<file path="config.mk">
export PLATFORM = asap7
export DESIGN_NAME = branch_predictor
export DESIGN_NICKNAME = d
export VERILOG_FILES = /design/src/rtl/branch_predictor.sv
export SDC_FILE = /design/constraint.sdc
export NUM_CORES = 1
export LEC_CHECK = 0
export BUFFER_PORTS_ARGS = -buffer_cell BUFx4_ASAP7_75t_R
export CELL_PAD_IN_SITES_DETAIL_PLACEMENT = 1
export CELL_PAD_IN_SITES_GLOBAL_PLACEMENT = 1
export CORE_ASPECT_RATIO = 0.9
export CORE_MARGIN = 1
export CORE_UTILIZATION = 40
export CORNER = TC
export CTS_BUF_LIST = BUFx4_ASAP7_75t_R
export DETAILED_ROUTE_END_ITERATION = 10
export HOLD_SLACK_MARGIN = 3.0
export PLACE_DENSITY_LB_ADDON = 0.1
export SYNTH_ARGS = -nofsm -noshare
export SYNTH_HDL_FRONTEND = slang
export SYNTH_SLANG_ARGS = --single-unit
</file>
<file path="constraint.sdc">
# times in ps, capacitances in fF
create_clock -name clk -period 1595 [get_ports clk]
set_input_delay 239.25 -clock clk [delete_from_list [all_inputs] [get_ports clk]]
set_output_delay 239.25 -clock clk [all_outputs]
set_load 5 [all_outputs]
</file>
<file path="src/rtl/branch_predictor.sv">
// Direct-mapped BTB with saturating direction counters: zero-latency IF lookup,
// EX-stage mispredict detection and registered training. Optional stats: BP_STATS_EN.
module branch_predictor #(
  parameter int ENTRIES    = 16,
  parameter int CTR_BITS   = 2,
  parameter int ADDR_WIDTH = 32
) (
  input  logic                  clk,
  input  logic                  resetn,
`ifdef BP_STATS_EN
  output logic [31:0]           stat_cf_count,
  output logic [31:0]           stat_mispredict_count,
`endif
  input  logic [ADDR_WIDTH-1:0] if_pc,
  output logic                  pred_taken,
  output logic [ADDR_WIDTH-1:0] pred_next_pc,
  input  logic                  ex_valid,
  input  logic [ADDR_WIDTH-1:0] ex_pc,
  input  logic                  ex_is_branch,
  input  logic                  ex_is_jump,
  input  logic                  ex_taken,
  input  logic [ADDR_WIDTH-1:0] ex_target,
  input  logic                  ex_pred_taken,
  input  logic [ADDR_WIDTH-1:0] ex_pred_next_pc,
  output logic                  mispredict,
  output logic [ADDR_WIDTH-1:0] redirect_pc
);

  localparam int IDX_W = $clog2(ENTRIES);
  localparam int TAG_W = ADDR_WIDTH - IDX_W - 2;
  localparam logic [CTR_BITS-1:0] CTR_MAX = {CTR_BITS{1'b1}};
  localparam logic [CTR_BITS-1:0] CTR_WT  = CTR_BITS'(1) << (CTR_BITS - 1);
  localparam logic [CTR_BITS-1:0] CTR_WNT = CTR_WT - CTR_BITS'(1);

  logic                  tbl_valid  [ENTRIES];
  logic [TAG_W-1:0]      tbl_tag    [ENTRIES];
  logic [ADDR_WIDTH-1:0] tbl_target [ENTRIES];
  logic [CTR_BITS-1:0]   tbl_ctr    [ENTRIES];

  logic [IDX_W-1:0]      if_idx, ex_idx;
  logic [TAG_W-1:0]      if_tag, ex_tag;
  logic                  if_hit, ex_hit, ex_cf;
  logic [ADDR_WIDTH-1:0] ex_pc_plus4, actual_next;

  // Lookup sees pre-update table contents; no bypass from the EX write.
  assign if_idx       = if_pc[IDX_W+1:2];
  assign if_tag       = if_pc[ADDR_WIDTH-1:IDX_W+2];
  assign if_hit       = tbl_valid[if_idx] && (tbl_tag[if_idx] == if_tag);
  assign pred_taken   = if_hit && tbl_ctr[if_idx][CTR_BITS-1];
  assign pred_next_pc = pred_taken ? tbl_target[if_idx] : if_pc + ADDR_WIDTH'(4);

  assign ex_idx      = ex_pc[IDX_W+1:2];
  assign ex_tag      = ex_pc[ADDR_WIDTH-1:IDX_W+2];
  assign ex_hit      = tbl_valid[ex_idx] && (tbl_tag[ex_idx] == ex_tag);
  assign ex_cf       = ex_is_branch || ex_is_jump;
  assign ex_pc_plus4 = ex_pc + ADDR_WIDTH'(4);
  assign actual_next = ex_taken ? ex_target : ex_pc_plus4;

  // A predicted-taken non-control-flow instruction is a stale or aliased hit.
  always_comb begin
    mispredict  = 1'b0;
    redirect_pc = '0;
    if (ex_valid) begin
      if (ex_cf) begin
        mispredict  = (actual_next != ex_pred_next_pc);
        redirect_pc = actual_next;
      end else begin
        mispredict  = ex_pred_taken;
        redirect_pc = ex_pc_plus4;
      end
    end
  end

  always_ff @(posedge clk or negedge resetn) begin
    if (!resetn) begin
      for (int i = 0; i < ENTRIES; i++) begin
        tbl_valid[i] <= 1'b0;
        tbl_ctr[i]   <= CTR_WNT;
      end
    end else if (ex_valid) begin
      if (ex_hit) begin
        if (ex_is_jump) begin
          tbl_ctr[ex_idx] <= CTR_MAX;
        end else if (ex_is_branch) begin
          if (ex_taken) begin
            if (tbl_ctr[ex_idx] != CTR_MAX) tbl_ctr[ex_idx] <= tbl_ctr[ex_idx] + CTR_BITS'(1);
          end else begin
            if (tbl_ctr[ex_idx] != '0) tbl_ctr[ex_idx] <= tbl_ctr[ex_idx] - CTR_BITS'(1);
          end
        end else begin
          tbl_valid[ex_idx] <= 1'b0;
        end
      end else if (ex_cf && ex_taken) begin
        tbl_valid[ex_idx] <= 1'b1;
        tbl_ctr[ex_idx]   <= ex_is_jump ? CTR_MAX : CTR_WT;
      end
    end
  end

  // Tag/target carry no reset; a valid bit guards them. On a hit the tag rewrite is a no-op.
  always_ff @(posedge clk) begin
    if (resetn && ex_valid && ex_cf && ex_taken) begin
      tbl_tag[ex_idx]    <= ex_tag;
      tbl_target[ex_idx] <= ex_target;
    end
  end

`ifdef BP_STATS_EN
  always_ff @(posedge clk or negedge resetn) begin
    if (!resetn) begin
      stat_cf_count         <= '0;
      stat_mispredict_count <= '0;
    end else begin
      if (ex_valid && ex_cf && (stat_cf_count != 32'hFFFF_FFFF))
        stat_cf_count <= stat_cf_count + 32'd1;
      if (mispredict && (stat_mispredict_count != 32'hFFFF_FFFF))
        stat_mispredict_count <= stat_mispredict_count + 32'd1;
    end
  end
`endif

endmodule

</file>
<file path="asap7_excerpts/config.mk">
# Some lines of asap7/config.mk
# A value set with ?= is a default, which the design's own settings replace.
export DONT_USE_CELLS          = *x1p*_ASAP7* *xp*_ASAP7*
export DONT_USE_CELLS          += SDF* ICG*
export IO_PLACER_H             ?= M4
export IO_PLACER_V             ?= M5
export PLACE_DENSITY ?= 0.60
export MIN_ROUTING_LAYER       ?= M2
export MIN_CLK_ROUTING_LAYER   ?= M4
export MAX_ROUTING_LAYER       ?= M7
</file>
<file path="asap7_excerpts/tech.lef">
# Some lines of asap7/lef/asap7_tech_1x_201209.lef
LAYER M2
  TYPE ROUTING ;
  DIRECTION HORIZONTAL ;
  WIDTH 0.018 ;
  PITCH 0.045 0.036 ;
END M2
LAYER M3
  TYPE ROUTING ;
  DIRECTION VERTICAL ;
  PITCH 0.036 ;
  WIDTH 0.018 ;
END M3
LAYER M4
  TYPE ROUTING ;
  DIRECTION HORIZONTAL ;
  PITCH 0.048 ;
  WIDTH 0.024 ;
END M4
LAYER M5
  TYPE ROUTING ;
  DIRECTION VERTICAL ;
  PITCH 0.048 ;
  WIDTH 0.024 ;
END M5
LAYER M6
  TYPE ROUTING ;
  DIRECTION HORIZONTAL ;
  PITCH 0.064 ;
  WIDTH 0.032 ;
END M6
LAYER M7
  TYPE ROUTING ;
  DIRECTION VERTICAL ;
  PITCH 0.064 ;
  WIDTH 0.032 ;
  TYPE ROUTING ;
  DIRECTION VERTICAL ;
END M7
# Some lines of asap7/lef/asap7sc7p5t_28_R_1x_220121a.lef
SITE asap7sc7p5t
  CLASS CORE ;
  SIZE 0.054 BY 0.270 ;
END asap7sc7p5t
</file>
<file path="asap7_excerpts/setRC.tcl">
# Some lines of asap7/setRC.tcl
# Resistance in kohm and capacitance in fF, per um of wire. Final timing uses extracted values instead.
set_layer_rc -layer M2 -resistance 4.62311E-02 -capacitance 1.84542E-01
set_layer_rc -layer M3 -resistance 3.63251E-02 -capacitance 1.53955E-01
set_layer_rc -layer M4 -resistance 2.03083E-02 -capacitance 1.89434E-01
set_layer_rc -layer M5 -resistance 1.93005E-02 -capacitance 1.71593E-01
set_layer_rc -layer M6 -resistance 1.18619E-02 -capacitance 1.76146E-01
set_layer_rc -layer M7 -resistance 1.25311E-02 -capacitance 1.47030E-01
set_wire_rc -signal -resistance 3.23151E-02 -capacitance 1.73323E-01
set_wire_rc -clock -resistance 5.13971E-02 -capacitance 1.44549E-01
</file>
<file path="asap7_excerpts/cells.lib">
/* An excerpt, not the whole library; the values are those that the flow read. Cells: for some kinds
   of gate, the type with the most total area after synthesis of the first run. It also covers part
   of the worst setup path after layout of the first run. Some of that path's arcs have their delay
   table, with only the index points near the path's slews and loads. Of an arc's conditions, only
   those that set its delay on the path are kept. Units and nominal conditions, the same in each
   file, are given once. Everything else is left out. */
/* asap7/lib/NLDM/asap7sc7p5t_AO_RVT_TT_nldm_211120.lib.gz */
library (asap7sc7p5t_AO_RVT_TT_nldm_211120) {
  delay_model : table_lookup;
  capacitive_load_unit (1,ff);
  leakage_power_unit : "1pW";
  time_unit : "1ps";
  voltage_unit : "1V";
  nom_temperature : 25;
  nom_voltage : 0.7;
  operating_conditions (PVT_0P7V_25C) {
    process : 1;
    temperature : 25;
    voltage : 0.7;
  }
  lu_table_template (delay_template_7x7_x1) {
    variable_1 : input_net_transition;
    variable_2 : total_output_net_capacitance;
  }
  cell (AO21x1_ASAP7_75t_R) {
    area : 0.08748;
    leakage_power () {
      value : 121.333;
    }
    pin (Y) {
      direction : output;
      function : "(A1 * A2) + (B)";
    }
    pin (A1) {
      direction : input;
      capacitance : 0.556025;
    }
    pin (A2) {
      direction : input;
      capacitance : 0.57002;
    }
    pin (B) {
      direction : input;
      capacitance : 0.570737;
    }
  }
  cell (AO32x1_ASAP7_75t_R) {
    area : 0.11664;
    pin (Y) {
      direction : output;
      function : "(A1 * A2 * A3) + (B1 * B2)";
      timing () {
        related_pin : "B2";
        timing_sense : positive_unate;
        timing_type : combinational;
        when : "(A1 * A2 * !A3 * B1)";
        cell_fall (delay_template_7x7_x1) {
          index_1 ("20, 40, 80");
          index_2 ("0.72, 1.44");
          values ( \
            "33.2229, 36.674", \
            "39.9461, 43.3726", \
            "50.4957, 54.0789" \
          );
        }
      }
    }
    pin (A1) {
      direction : input;
      capacitance : 0.502399;
    }
    pin (A2) {
      direction : input;
      capacitance : 0.416872;
    }
    pin (A3) {
      direction : input;
      capacitance : 0.465327;
    }
    pin (B1) {
      direction : input;
      capacitance : 0.443051;
    }
    pin (B2) {
      direction : input;
      capacitance : 0.401133;
    }
  }
}
/* asap7/lib/NLDM/asap7sc7p5t_INVBUF_RVT_TT_nldm_220122.lib.gz */
library (asap7sc7p5t_INVBUF_RVT_TT_nldm_211120) {
  lu_table_template (delay_template_7x7_x1) {
    variable_1 : input_net_transition;
    variable_2 : total_output_net_capacitance;
  }
  cell (BUFx3_ASAP7_75t_R) {
    area : 0.08748;
    pin (Y) {
      direction : output;
      function : "A";
      timing () {
        related_pin : "A";
        timing_sense : positive_unate;
        timing_type : combinational;
        cell_rise (delay_template_7x7_x1) {
          index_1 ("80, 160");
          index_2 ("23.04, 46.08, 92.16");
          values ( \
            "62.842, 93.3083, 154.336", \
            "72.6131, 103.187, 164.469" \
          );
        }
      }
    }
    pin (A) {
      direction : input;
      capacitance : 0.62959;
    }
  }
}
/* asap7/lib/NLDM/asap7sc7p5t_SEQ_RVT_TT_nldm_220123.lib */
library (asap7sc7p5t_SEQ_RVT_TT_nldm_220123) {
  cell (DFFHQNx1_ASAP7_75t_R) {
    area : 0.2916;
    leakage_power () {
      value : 229.737;
    }
    pin (QN) {
      direction : output;
      function : "IQN";
    }
    pin (CLK) {
      direction : input;
      capacitance : 0.474736;
    }
    pin (D) {
      direction : input;
      capacitance : 0.558822;
    }
    ff (IQN,IQNN) {
      clocked_on : "CLK";
      next_state : "!D";
    }
  }
}
/* asap7/lib/NLDM/asap7sc7p5t_SIMPLE_RVT_TT_nldm_211120.lib.gz */
library (asap7sc7p5t_SIMPLE_RVT_TT_nldm_211120) {
  lu_table_template (delay_template_7x7_x1) {
    variable_1 : input_net_transition;
    variable_2 : total_output_net_capacitance;
  }
  cell (NOR2x1_ASAP7_75t_R) {
    area : 0.08748;
    leakage_power () {
      value : 82.0628;
    }
    pin (Y) {
      direction : output;
      function : "(!A * !B)";
    }
    pin (A) {
      direction : input;
      capacitance : 1.00136;
    }
    pin (B) {
      direction : input;
      capacitance : 1.01718;
    }
  }
  cell (OR4x1_ASAP7_75t_R) {
    area : 0.10206;
    pin (Y) {
      direction : output;
      function : "(A) + (B) + (C) + (D)";
      timing () {
        related_pin : "C";
        timing_sense : positive_unate;
        timing_type : combinational;
        cell_fall (delay_template_7x7_x1) {
          index_1 ("10, 20");
          index_2 ("0.72, 1.44, 2.88");
          values ( \
            "37.0221, 41.0928, 47.6996", \
            "39.0437, 43.1296, 49.7185" \
          );
        }
      }
    }
    pin (A) {
      direction : input;
      capacitance : 0.596175;
    }
    pin (B) {
      direction : input;
      capacitance : 0.551855;
    }
    pin (C) {
      direction : input;
      capacitance : 0.547777;
    }
    pin (D) {
      direction : input;
      capacitance : 0.567232;
    }
  }
  cell (XNOR2x2_ASAP7_75t_R) {
    area : 0.16038;
    pin (Y) {
      direction : output;
      function : "(A * B) + (!A * !B)";
      timing () {
        related_pin : "B";
        timing_sense : positive_unate;
        timing_type : combinational;
        when : "A";
        cell_fall (delay_template_7x7_x1) {
          index_1 ("10, 20, 40");
          index_2 ("1.44, 2.88");
          values ( \
            "27.3931, 31.0147", \
            "29.8218, 33.4497", \
            "34.4441, 38.0622" \
          );
        }
      }
    }
    pin (A) {
      direction : input;
      capacitance : 0.972655;
    }
    pin (B) {
      direction : input;
      capacitance : 0.940348;
    }
  }
}
</file>
# Yosys cells after proc, flatten, opt, wreduce, memory -nomap -nowiden
# Memory sizes are Yosys's and may differ from the RTL's.
# Index checks and enable logic that the tools add are counted.
[totals]
register_bits = 48
latch_bits = 0
ram_bits = 928
rom_bits = 0
output_inout_bits = 66
mem_count = 2
[classes]
add_sub_neg = 4
n_mul = 0
div = 0
magnitude_cmp = 3
eq_ne = 9
n_shift = 0
n_mux = 39
bitwise_logic = 6
reduce_logical = 13
[memory_table]
columns = ["name", "depth", "word_bits", "rd", "rd_ports_with_merged_regs", "write_ports", "line", "source"]
rows = [
  ["tbl_target", 16, 32, 1, 0, 1, "37", "logic [ADDR_WIDTH-1:0] tbl_target [ENTRIES];"],
  ["tbl_tag", 16, 26, 2, 0, 1, "36", "logic [TAG_W-1:0] tbl_tag [ENTRIES];"],
]
[op_table]
columns = ["op", "count"]
rows = [
  ["$mux W32", 11],
  ["$bwmux W32", 3],
  ["$add A32 B3 Y32 const B", 2],
  ["$mux W16", 4],
  ["$eq A26 B26 Y1", 2],
  ["$ne A32 B32 Y1", 1],
  ["$or A32 B32 Y32", 1],
  ["$and A16 B16 Y16", 1],
  ["$bmux W2 S4", 2],
  ["$not A16 Y16", 1],
  ["$or A16 B16 Y16", 1],
  ["$ge A5 B5 Y1 const B", 2],
  ["$mux W1", 10],
  ["$mux W2", 5],
  ["$not A4 Y5", 2],
  ["$bmux W1 S4", 2],
  ["$demux W2 S4", 1],
  ["$logic_and A1 B1 Y1", 8],
  ["$ne A4 B3 Y1 const B", 2],
  ["$ne A2 B2 Y1 const B", 3],
  ["$lt A5 B1 Y1 const B", 1],
  ["$reduce_and A5 Y1", 1],
  ["$demux W1 S4", 1],
  ["$reduce_and A4 Y1", 1],
  ["5 further kinds", 6],
]

# Depth between registers and ports, before layout
# Gate-level depths: netlist of the first run.
[logic_depth]
depth_word = 11
mapped_depth = 16
ltp_nobuf = 11

# Least setup slack after synthesis of the first run
# OpenSTA, ideal clock, no wires.
[synth_path]
path_kind = "input-to-output"
startpoint = "in if_pc[2]"
endpoint = "out pred_next_pc[22]"
t_arrival_ps = 690.0
required_time_ps = 1355.8
setup_slack_ps = 665.7
stages = 14
cell_sequence = "BUFx3 BUFx3 BUFx2 OA211x2 OR4x1 AO32x1 XOR2x2 OR4x1 OR5x1 NOR2x1 AND4x1 BUFx3 BUFx3 AO21x1"
[synth_between]
elab_chain_len = 7
[synth_lines]
columns = ["element", "line", "source"]
rows = [
  ["from (decl)", "14", "input logic [ADDR_WIDTH-1:0] if_pc,"],
  ["parallel branches: the longest is 5 deep, another holds $mem_v2 Z16 W26", "--", ""],
  ["$logic_and A1 B1 Y1 (*)", "49", "assign pred_taken = if_hit && tbl_ctr[if_idx][CTR_BITS-1];"],
  ["via pred_taken", "15", "output logic pred_taken,"],
  ["$mux W32 (*)", "50", "assign pred_next_pc = pred_taken ? tbl_target[if_idx] : if_pc + ADDR_WIDTH'(4);"],
  ["to (decl)", "16", "output logic [ADDR_WIDTH-1:0] pred_next_pc,"],
]
# Mark *: on every way through the listed nets, which the timed path passes. The select of a mux whose other input is x is not followed.

# Final worst setup path of the first run
[layout_path]
startpoint = "in if_pc[3]"
endpoint = "out pred_next_pc[31]"
[layout_between]
elab_chain_len = 7
[layout_lines]
columns = ["element", "line"]
rows = [
  ["parallel branches: the longest is 6 deep, another holds $mem_v2 Z16 W26", "--"],
  ["$mux W32 (*)", "50"],
]
# Mark *: on every way between the ends. The select of a mux whose other input is x is not followed.

# Use of the excerpt's cells after synthesis of the first run
[synth_cells_by_type]
columns = ["cell_type", "count", "total_area_um2"]
rows = [
  ["DFFHQNx1", 928, 270.605],
  ["AO21x1", 1217, 106.463],
  ["NOR2x1", 1019, 89.142],
  ["XNOR2x2", 68, 10.906],
  ["AO32x1", 50, 5.832],
  ["OR4x1", 30, 3.062],
  ["BUFx3", 30, 2.624],
  ["types not in the excerpt (41)", 2886, 291.542],
  ["all cells", 6228, 780.176],
]

# Slew, load and delay along the final worst setup path of the first run
# With extracted wires. A load is pins plus wire; the timer also models wire resistance, so a delay can differ from the table's value at that load.
[layout_launch]
path_kind = "input-to-output"
port_arrival_ps = 239.3
[layout_arcs]
columns = ["cell_type", "arc", "edges", "input_wire_delay_ps", "input_slew_ps", "output_load_fF", "cell_delay_ps", "t_out_ps"]
rows = [
  ["BUFx10", "A->Y", "rise->rise", 0.1, 0.3, 59.63, 25.3, 264.6],
  ["BUFx3", "A->Y", "rise->rise", 26.2, 103.6, 42.32, 77.5, 368.3],
  ["INVx4", "A->Y", "rise->fall", 28.6, 165.8, 43.49, 76.2, 473.1],
  ["AND2x2", "A->Y", "fall->fall", 14.5, 144.3, 10.39, 70.1, 557.7],
  ["AO32x1", "B2->Y", "fall->fall", 1.6, 45.1, 0.69, 41.1, 600.4],
  ["OR4x1", "D->Y", "fall->fall", 0.0, 13.3, 0.61, 37.7, 638.1],
  ["AO221x1", "B1->Y", "fall->fall", 0.0, 13.0, 1.20, 31.2, 669.4],
  ["XNOR2x2", "B->Y", "fall->fall", 0.2, 18.1, 1.59, 29.7, 699.2],
  ["OR4x1", "C->Y", "fall->fall", 0.2, 12.5, 1.12, 39.7, 739.1],
  ["NOR2x1", "A->Y", "fall->rise", 0.1, 16.8, 1.26, 15.0, 754.2],
  ["AND4x1", "A->Y", "rise->rise", 0.2, 18.4, 14.33, 82.0, 836.4],
  ["BUFx3", "A->Y", "rise->rise", 4.6, 142.8, 41.28, 79.1, 920.1],
  ["NOR2x1", "A->Y", "rise->fall", 7.8, 144.9, 4.64, 58.1, 986.1],
  ["AO21x1", "B->Y", "fall->fall", 2.3, 69.6, 0.60, 33.0, 1021.4],
  ["BUFx4", "A->Y", "fall->fall", 0.0, 11.7, 6.85, 32.1, 1053.6],
]
[layout_path_end]
t_arrival_ps = 1056.3
required_time_ps = 1355.8
setup_slack_ps = 299.4

==> results of run 1 <==
[final cells by class]
cell class	count	area [µm²]	share of cell area, %
multi-input combinational	4349	431	53.5
timing repair buffer	283	30.3	3.76
tie	48	2.10	0.260
clock inverter	44	3.05	0.378
tap	386	11.3	1.40
clock buffer	269	27.5	3.41
inverter	261	11.6	1.45
sequential	976	289	35.8
[kinds of logic (layout without fill, tap and decap cells)]
logic type | count (synthesis) | count (layout) | synth area share, %
XOR/XNOR | 120 | 120 | 2.47
buffers and inverters | 902 | 857 | 7.67
AND/OR/NAND/NOR | 2088 | 2088 | 23.8
other | 1 | 48 | 0.00561
adder cells (fa/ha/maj) | 1 | 1 | 0.0262
AO/OA/AOI/OAI | 2140 | 2140 | 29.0
flip-flops | 976 | 976 | 37.0
[through the flow]
| step | hold WS [ps] | setup slack, ps | total power, W | utilization, % | cells |
|---|---|---|---|---|---|
| after detailed placement | 57.7 | 334 | 0.00160 | 40.1 | 6301 |
| after global placement | 57.5 | 348 | 0.00160 | 40.1 | 6301 |
| after floorplan | 55.6 | 666 | 0.00152 | - | 6275 |
| final | 57.6 | 299 | 0.00218 | 41.7 | 6616 |
| after CTS | 57.6 | 334 | 0.00218 | 41.7 | 6614 |
| after global routing | 58.9 | 295 | 0.00224 | 41.7 | 6616 |
[state kept, by name, summed over array words and instances (netlist names)]
| name | count |
|---|---|
| tbl_ctr | 32 |
| tbl_tag | 416 |
| tbl_target | 512 |
| tbl_valid | 16 |
[power groups by stage]
stage / combinational (W) / sequential [W] / clock [W]
2_1_floorplan: 0.000467 / 0.00106 / 0
3_3_place_gp: 0.000530 / 0.00107 / 0
3_5_place_dp: 0.000533 / 0.00107 / 0
4_1_cts: 0.000536 / 0.00105 / 0.000595
5_1_grt: 0.000562 / 0.00106 / 0.000625
6_report: 0.000540 / 0.00105 / 0.000591
[worst paths after layout]
kind / startpoint / end / slack, ps / cells after the start
min in group asynchronous: resetn / tbl_valid[4] / 129 / 1
min reg2reg: tbl_ctr[4] / tbl_ctr[4] / 58 / 1
min: tbl_ctr[4] / tbl_ctr[4] / 58 / 1
max in group asynchronous: resetn / tbl_ctr[24] / 1370 / 1
max: if_pc[3] / pred_next_pc[31] / 299 / 15
max reg2reg: tbl_tag[6][0] / tbl_ctr[0] / 894 / 11
[metal layers]
| metal | wire (µm) | vias up |
|---|---|---|
| M1 | - | 21200 |
| M2 | 11200 | 35100 |
| M3 | 12000 | 3545 |
| M4 | 2380 | 431 |
| M5 | 594 | 0 |
| M6 | 0 | 0 |
| M7 | 0 | - |
[layout by cell type, fill, tap and decap left out, types with 17 or more instances in the layout]
cell,Yosys,final
AO21x1,1217,1217
NOR2x1,1019,1019
DFFHQNx1,928,928
BUFx4,0,466
NAND2x1,437,437
OA211x2,321,321
INVx1,257,254
AND2x2,248,248
OR3x1,128,128
OA21x2,108,108
AND3x1,101,101
OA222x2,86,86
OAI21x1,74,74
XNOR2x2,68,68
OR2x2,58,58
BUFx3,30,58
AO221x1,54,54
XOR2x2,52,52
AO32x1,50,50
DFFASRHQNx1,48,48
TIEHIx1,1,48
AOI21x1,46,46
OA22x2,42,42
OAI22x1,40,40
INVx2,3,38
OR4x1,30,30
AO22x1,23,23
AND4x1,23,23
AOI211x1,19,19
AO33x2,17,17
BUFx6f,7,17
==> impl_results.md, run 1 <==
* GR Util M3 at 27.5%
* Largest net degree at the start of global routing at 105
* CP delay by family, top: simple AND/OR/NAND/NOR gates
* Routed len/inst at 3.95 µm
* Most frequent cells after synthesis: AO21x1, NOR2x1, DFFHQNx1
* Final net count at 6234
* Slew Viols, Final at 31
* Combinational share of power at 24.8%
* Worst slew pin tran at 342 ps
* DR pass1 iterations at 5
* Clock sink total at 976
* Post-Syn Instances at 6228
* Clk buf depth at 3
* Primary FF master, synth: DFFHQNx1
* M2 Track Usage GR at 35.7%
* P&R area growth vs syn at 3.32%
* Slew headroom at -6.83%
* Power per cell area at 2700 nW/µm²
* Synthesized cell area at 780 µm²
* Max IR drop VDD at 0.741 mV
* Final period demand of the worst path at 1296 ps
* Post-synth top area cell: DFFHQNx1
* Worst endpoint data arrival time at 1056 ps
* Gr busiest metal: M2
* Post-placement cell area at 775 µm²
* Top Ports at 201
* Clock power frac at 27.1%
* HPWL after DPL at 16100 µm
* Kind of critical path: in -> out
* Detailed Route Iter0 Violations at 1621
* Initial Util at 40.4%
* Die H at 43.9 µm
* Share of layout cells above drive strength 1 at 26.3%
* Post-CTS setup buffers at 0
* Leakage at 643 nW
* Worst Path Buf+Inv at 5
* Yosys warning count at 1
* N_diodes at 0
* # port buffers at 200
* Worst-path clk slew at 18 ps
* Critical-path cell list: BUFx10 > BUFx3 > INVx4 > AND2x2 > AO32x1 > OR4x1 > AO221x1 > XNOR2x2 > OR4x1 > NOR2x1 > AND4x1 > BUFx3 > NOR2x1 > AO21x1 > BUFx4
* TritonCTS clock tree: done
* #FFs+latches synth at 976
* Post-synth ARST share at 4.92%
* Sequential cell area fraction in the yosys report at 37.0%
* Max FO, Critical Path at 58
* Status: finished, violations left
* Routed vias/inst at 9.11
* Post-cts sizing count at 0
* Row cnt at 154
* Total wire length at 26100 µm
* Synthesized area per cell at 0.125 µm²
* Seq pwr share at 48.1%
* Setup-failing EPs final at 0
* Design area at 806 µm²
* Critical Path RT at 1356 ps
* Largest cells by area after synthesis: DFFHQNx1, AO21x1, NOR2x1
* First-pass GRT wire length at 36000 µm
* HP Class: reg -> reg
* Drt drc at 0
* Fmax at 0.772 GHz
* Worst Skew at 13.1 ps
* RSZ-0062 raised after global routing: no
* GRT Total Usage at 14.1%
* Hold_buf cts at 0
* CTS buffer count at 179
* Overflow after GRT at 0
* Sw power at 0.000641 W
* Yosys cell types at 48
* Vias in the first global route at 52200
* Max cap viols at 0
* ANT nets after route at 0
* H-Tree Depth at 4
* Final period utilization at 81.2%
* Worst skew pair latency at 139 ps
* Final hold violation count at 0
* Net Sw Frac at 29.4%
* RD Place Congestion at 0.601
* Yosys top cell area share at 34.7%
* Core area at 1930 µm²
* Post-Route Setup TNS at 0 ps
* Root buffer cell: BUFx4
* Die Span X at 48.6 µm
* Failing checks: slew limit
* Cell-internal power at 0.00154 W
* Fill count at 11900
* CP endpoint kind: output pin
* Most frequent cell after synthesis: AO21x1
* Max incr delay on CP at 82 ps
* Startpoint types: input port
* Slowest cell on the critical path: AND4x1
* Full die area at 2130 µm²
* Vias at 60300
* GR Util M4 at 3.49%
Note: power is estimated with default switching activity, not from simulation.
==> run 2, diff against run 1 <==
Clock period 1595 ps to 1264 ps, I/O delays scaled along.
==> run 2 against run 1 <==
Net effect: the flow still finishes with violations (slew limit); final area up 0.41%; final cell count up 0.14%; die area unchanged; combinational power up 26%; non-clock buffer count up 8; sequential power up 26%; sequential cell count unchanged; critical path depth down 1; critical path type unchanged; setup slack worse by 140 ps; register-to-register slack worse by 190 ps; first-iteration DRC count down 19%.
==> impl_results.md, run 2 (synthesized netlist as in run 1, its figures left out) <==
* Clk buf depth at 3 (unchanged)
* Power per cell area at 3420 nW/µm² (+26%)
* Final net count at 6242 (+0.13%)
* Hold endpoint: tbl_ctr[6]
* Die H at 43.9 µm (unchanged)
* R2r endpoint: tbl_ctr[29]
* R2r setup slk at 702 ps (-192 ps)
* Vias at 59900 (-0.55%)
* Setup ws final at 157 ps (-143 ps)
* Slew headroom at -0.142% (+6.7 points)
* Worst Skew at 12.4 ps (-0.711 ps)
* Max incr delay on CP at 98 ps (+16 ps)
* Cell mode on critical path: OR5x1
* R2R Path Start: tbl_tag[7][2]
* Worst-path clk slew at 19 ps (about the same)
* GRT Total Usage at 14.1% (-0.077 points)
* Place WS at 177 ps (-157 ps)
* Largest register by flop count: tbl_target
* Full die area at 2130 µm² (unchanged)
* Final hold violation count at 0 (unchanged)
* RD Place Congestion at 0.589 (-2.1%)
* Startpoint types: input port
* Final period demand of the worst path at 1107 ps
* Critical Path RT at 1074 ps (-281 ps)
* Clock sink total at 976 (unchanged)
* DR pass1 iterations at 4 (-1)
* P&R area growth vs syn at 3.75%
* Routed vias/inst at 9.05 (-0.69%)
* Fill count at 11800 (-0.21%)
* Regs by FF count: tbl_target (512), tbl_tag (416), tbl_ctr (32)
* Hold wc startpoint: tbl_ctr[6]
* Worst Hold Path Cells at 1 (unchanged)
* Leakage at 650 nW (+1.2%)
* Status: finished, violations left
* Worst Path Buf+Inv at 4 (-1)
* Failing checks: slew limit
* Post-CTS setup buffers at 0 (unchanged)
* Setup-failing EPs final at 0 (unchanged)
* Largest net degree at the start of global routing at 141 (+34%)
* Design area at 809 µm² (+0.41%)
* Worst slew pin tran at 320 ps (-21.4 ps)
* Reg2reg path depth at 12 (+1)
* N_diodes at 0 (unchanged)
* Detailed Route Iter0 Violations at 1310 (-19%)
* Worst endpoint data arrival time at 918 ps (-138 ps)
* Placed Cells incl. Taps at 6306 (+0.079%)
* Final period utilization at 87.6%
* Post-Route Setup TNS at 0 ps (unchanged)
* Most frequent cells in the layout: AO21x1, NOR2x1, DFFHQNx1
* HP Class: reg -> reg
* First-pass GRT wire length at 35900 µm (-0.34%)
* Total wire length at 25900 µm (-0.73%)
* Share of layout cells above drive strength 1 at 26.4% (+0.11 points)
* Drt drc at 0 (unchanged)
* Max IR drop VDD at 0.886 mV (+20%)
* Slew Viols, Final at 2 (-94%)
* TritonCTS clock tree: done
* Worst skew pair latency at 140 ps (+2 ps)
* Max reg flops at 512 (unchanged)
* Post-cts sizing count at 0 (unchanged)
* RSZ-0062 raised after global routing: no
* Hold_buf cts at 0 (unchanged)
* Core area at 1930 µm² (unchanged)
* Max FO, Critical Path at 103 (+78%)
* Fmax at 0.903 GHz
* Post-placement cell area at 776 µm² (+0.18%)
* HPWL after DPL at 16000 µm (-0.69%)
* Kind of critical path: in -> out
* Vias in the first global route at 52300 (+0.37%)
* Non-Filler Instances at 6625 (+0.14%)
* Top Ports at 201 (unchanged)
* ANT nets after route at 0 (unchanged)
* CTS buffer count at 179 (unchanged)
* Routed len/inst at 3.91 µm (-0.86%)
* # port buffers at 200 (unchanged)
* Root buffer cell: BUFx4
* Commonest non-fill, non-tap cell in the layout: AO21x1
* Max cap viols at 0 (unchanged)
* Slowest cell on the critical path: OR5x1
* CP delay by family, top: simple AND/OR/NAND/NOR gates
* Die Span X at 48.6 µm (unchanged)
* Overflow after GRT at 0 (unchanged)
* H-Tree Depth at 4 (unchanged)
* Initial Util at 40.4% (unchanged)
* CP endpoint kind: output pin
* Critical-path cell list: BUFx10 > BUFx24 > BUFx10 > AND2x2 > AO22x1 > OR3x1 > AO32x1 > OR5x1 > OR5x1 > OR5x1 > AO221x1 > NAND3x1 > AND4x1 > BUFx4
* Row cnt at 154 (unchanged)
-- run 2: final cells by class --
| cell class | count | area [µm²] | share of cell area [%] |
|---|---|---|---|
| clock buffers | 282 | 28.8 | 3.56 |
| clock inverters | 32 | 2.38 | 0.294 |
| inverters | 261 | 11.6 | 1.44 |
| multi-input cells | 4349 | 431 | 53.3 |
| flip-flops and latches | 976 | 289 | 35.7 |
| well taps | 386 | 11.3 | 1.39 |
| tie cells | 48 | 2.10 | 0.259 |
| repair buffers | 291 | 33.0 | 4.08 |
-- run 2: metal layers --
metal	global-route usage (%)	vias up	wire [µm]
M3	27.4	3490	11900
M5	2.70	10	696
M7	0.0308	-	6
M1	-	21200	-
M6	0	2	7
M4	3.97	476	2490
M2	34.6	34700	10900
-- run 2: worst max path at each step --
stage / cells past startpoint / to / start
5_1_grt: 14 / pred_next_pc[6] / if_pc[3]
6_report: 14 / pred_next_pc[6] / if_pc[3]
4_1_cts: 13 / pred_next_pc[6] / if_pc[3]
3_5_place_dp: 13 / pred_next_pc[6] / if_pc[3]
3_3_place_gp: 14 / pred_next_pc[6] / if_pc[3]
2_1_floorplan: 14 / pred_next_pc[22] / if_pc[2]
-- run 2: per-stage QoR --
stage,total power (W),util (%),hold slack (ps)
2_1_floorplan,0.00192,-,55.6
5_1_grt,0.00285,41.9,58.6
3_3_place_gp,0.00202,40.1,58.0
3_5_place_dp,0.00202,40.1,57.7
4_1_cts,0.00277,41.8,57.8
6_report,0.00277,41.9,57.6
-- run 2: where the power goes --
group | internal (W) | total, W | switching, W
Sequential | 0.00118 | 0.00132 | 0.000144
Clock | 0.000400 | 0.000762 | 0.000362
Combinational | 0.000379 | 0.000681 | 0.000302
==> run 3, diff against run 2 <==
Settings changed: CORE_MARGIN 1 to 2, SLEW_MARGIN from default to 20.
==> run 3 against run 2 <==
Net effect: the run now ends clean; register-to-register slack lost 49 ps; fmax is essentially flat; die area grew 8.9%; final cell count shrank 0.38%; non-clock buffer count grew 5; routed wire length grew 0.34%; global-route usage shrank 1.1 points; clock-buffer cell count shrank 34; hold slack gained 0.32 ps; total power shrank 2.0%; largest cell class unchanged.
==> impl_results.md, run 3 (synthesized netlist as in run 1, its figures left out) <==
* Status: complete, no violations
* ANT nets after route at 0 (unchanged)
* Top Ports at 201 (unchanged)
* Max cap viols at 0 (unchanged)
* Placed Cells incl. Taps at 6307 (+0.016%)
* Worst-path clk slew at 17 ps (-2 ps)
* # port buffers at 200 (unchanged)
* Max IR drop VDD at 0.924 mV (+4.2%)
* Leakage at 650 nW (about the same)
* Critical Path RT at 1074 ps (about the same)
* Total wire length at 26000 µm (+0.34%)
* Startpoint types: input port
* P&R area growth vs syn at 3.46%
* Largest net degree at the start of global routing at 99 (-30%)
* Non-Filler Instances at 6600 (-0.38%)
* WHS at 57.9 ps (+0.323 ps)
* Share of layout cells above drive strength 1 at 26.1% (-0.31 points)
* Place WS at 161 ps (-16.2 ps)
* Routed vias/inst at 9.06 (+0.17%)
* Worst skew pair latency at 136 ps (-4 ps)
* Vias at 59800 (-0.21%)
* First-pass GRT wire length at 35700 µm (-0.39%)
* Most frequent cells in the layout: AO21x1, NOR2x1, DFFHQNx1
* DR pass1 iterations at 5 (+1)
* Max FO, Critical Path at 58 (-44%)
* Worst slew pin tran at 256 ps (-64.9 ps)
* Largest register by flop count: tbl_target
* Final net count at 6246 (+0.064%)
* Slew Viols, Final at 0 (-2)
* Setup-failing EPs final at 0 (unchanged)
* Final hold violation count at 0 (unchanged)
* Setup ws final at 156 ps (-0.578 ps)
* Initial Util at 40.4% (unchanged)
* Commonest non-fill, non-tap cell in the layout: AO21x1
* Footprint of the multi-input gates at 431 µm² (unchanged)
* Worst endpoint data arrival time at 918 ps (about the same)
* Overflow after GRT at 0 (unchanged)
* Core area at 1930 µm² (unchanged)
* Routed len/inst at 3.94 µm (+0.72%)
* CP endpoint kind: output pin
* Row cnt at 154 (unchanged)
* Regs by FF count: tbl_target (512), tbl_tag (416), tbl_ctr (32)
* HPWL after DPL at 16100 µm (+0.91%)
* RD Place Congestion at 0.594 (+0.85%)
* Clk buf depth at 3 (unchanged)
* Clock sink total at 976 (unchanged)
* Hold_buf cts at 0 (unchanged)
* Slew headroom at 20.1% (+20 points)
* Post-CTS setup buffers at 0 (unchanged)
* HP Class: reg -> reg
* TritonCTS clock tree: done
* Full die area at 2320 µm² (+8.9%)
* Core Util, Final at 41.8% (-0.12 points)
* Post-Route Setup TNS at 0 ps (unchanged)
* H-Tree Depth at 4 (unchanged)
* Fmax at 0.903 GHz (about the same)
* Root buffer cell: BUFx4
* Kind of critical path: in -> out
* CTS buffer count at 178 (-0.56%)
* Final period utilization at 87.7% (about the same)
* Detailed Route Iter0 Violations at 1559 (+19%)
* Vias in the first global route at 51700 (-1.2%)
* N_diodes at 0 (unchanged)
* Max reg flops at 512 (unchanged)
* Post-cts sizing count at 0 (unchanged)
* Drt drc at 0 (unchanged)
* RSZ-0062 raised after global routing: no
* GRT Total Usage at 12.9% (-1.1 points)
* Die Span X at 50.6 µm (+4.1%)
* Power per cell area at 3360 nW/µm² (-1.7%)
* Worst Skew at 8.71 ps (-3.64 ps)
* Fill count at 11800 (-0.25%)
* Storage element area at 289 µm² (unchanged)
* Die H at 45.9 µm (+4.6%)
* Final period demand of the worst path at 1108 ps (+0.578 ps)
run 3: cell types whose count changed in the layout (fill, tap and decap cells not counted), moves of 2 or more:
cell,delta
BUFx3,-3
BUFx6f,+11
INVx5,+2
BUFx4,-34
INVx2,+3
BUFx24,+2
BUFx10,-5
run 3: worst paths after layout:
| check | from | to | slack (ps) | depth (start not counted) |
|---|---|---|---|---|
| max reg2reg | tbl_tag[7][2] | tbl_ctr[18] | 654 | 12 |
| max in group asynchronous | resetn | tbl_ctr[20] | 1090 | 1 |
| max | if_pc[2] | pred_next_pc[2] | 156 | 15 |
| min in group asynchronous | resetn | tbl_ctr[11] | 75 | 1 |
| min | tbl_ctr[22] | tbl_ctr[22] | 58 | 1 |
| min reg2reg | tbl_ctr[22] | tbl_ctr[22] | 58 | 1 |
run 3: worst max-delay path, stage by stage:
cell,delay [ps]
BUFx5,40
INVx5,69
BUFx3,63
OA211x2,57
OA33x2,44
AO22x1,36
AND2x2,27
OR4x1,37
INVx1,10
AND4x1,30
AND4x1,109
BUFx6f,57
OA211x2,34
AOI21x1,10
BUFx4,39
run 3: area by class of cell:
| cell class | instances | area share, % |
|---|---|---|
| well taps | 386 | 1.39 |
| tie cells | 48 | 0.260 |
| clock buffers | 248 | 3.14 |
| multi-input cells | 4349 | 53.5 |
| flip-flops and latches | 976 | 35.8 |
| clock inverters | 36 | 0.294 |
| inverters | 261 | 1.44 |
| repair buffers | 296 | 4.24 |
run 3: power by group:
group	total, W	switching [W]	internal (W)
Sequential	0.00132	0.000144	0.00118
Clock	0.000707	0.000353	0.000354
Combinational	0.000680	0.000301	0.000379
run 3: routing by layer:
layer | share of wire, % | global-route usage (%) | up-vias | wire [µm]
M5 | 2.3 | 2.20 | 2 | 601
M3 | 46 | 25.5 | 3424 | 12100
M2 | 42 | 32.0 | 34800 | 10900
M1 | - | - | 21200 | -
M4 | 9.3 | 3.17 | 418 | 2410
M6 | 0 | 0 | 0 | 0
M7 | 0 | 0 | - | 0
run 3: stage by stage:
step	area [µm²]	power [W]
floorplan	782	0.00192
detailed placement	776	0.00202
finish	807	0.00271
global placement	776	0.00202
global route	807	0.00279
CTS	804	0.00271
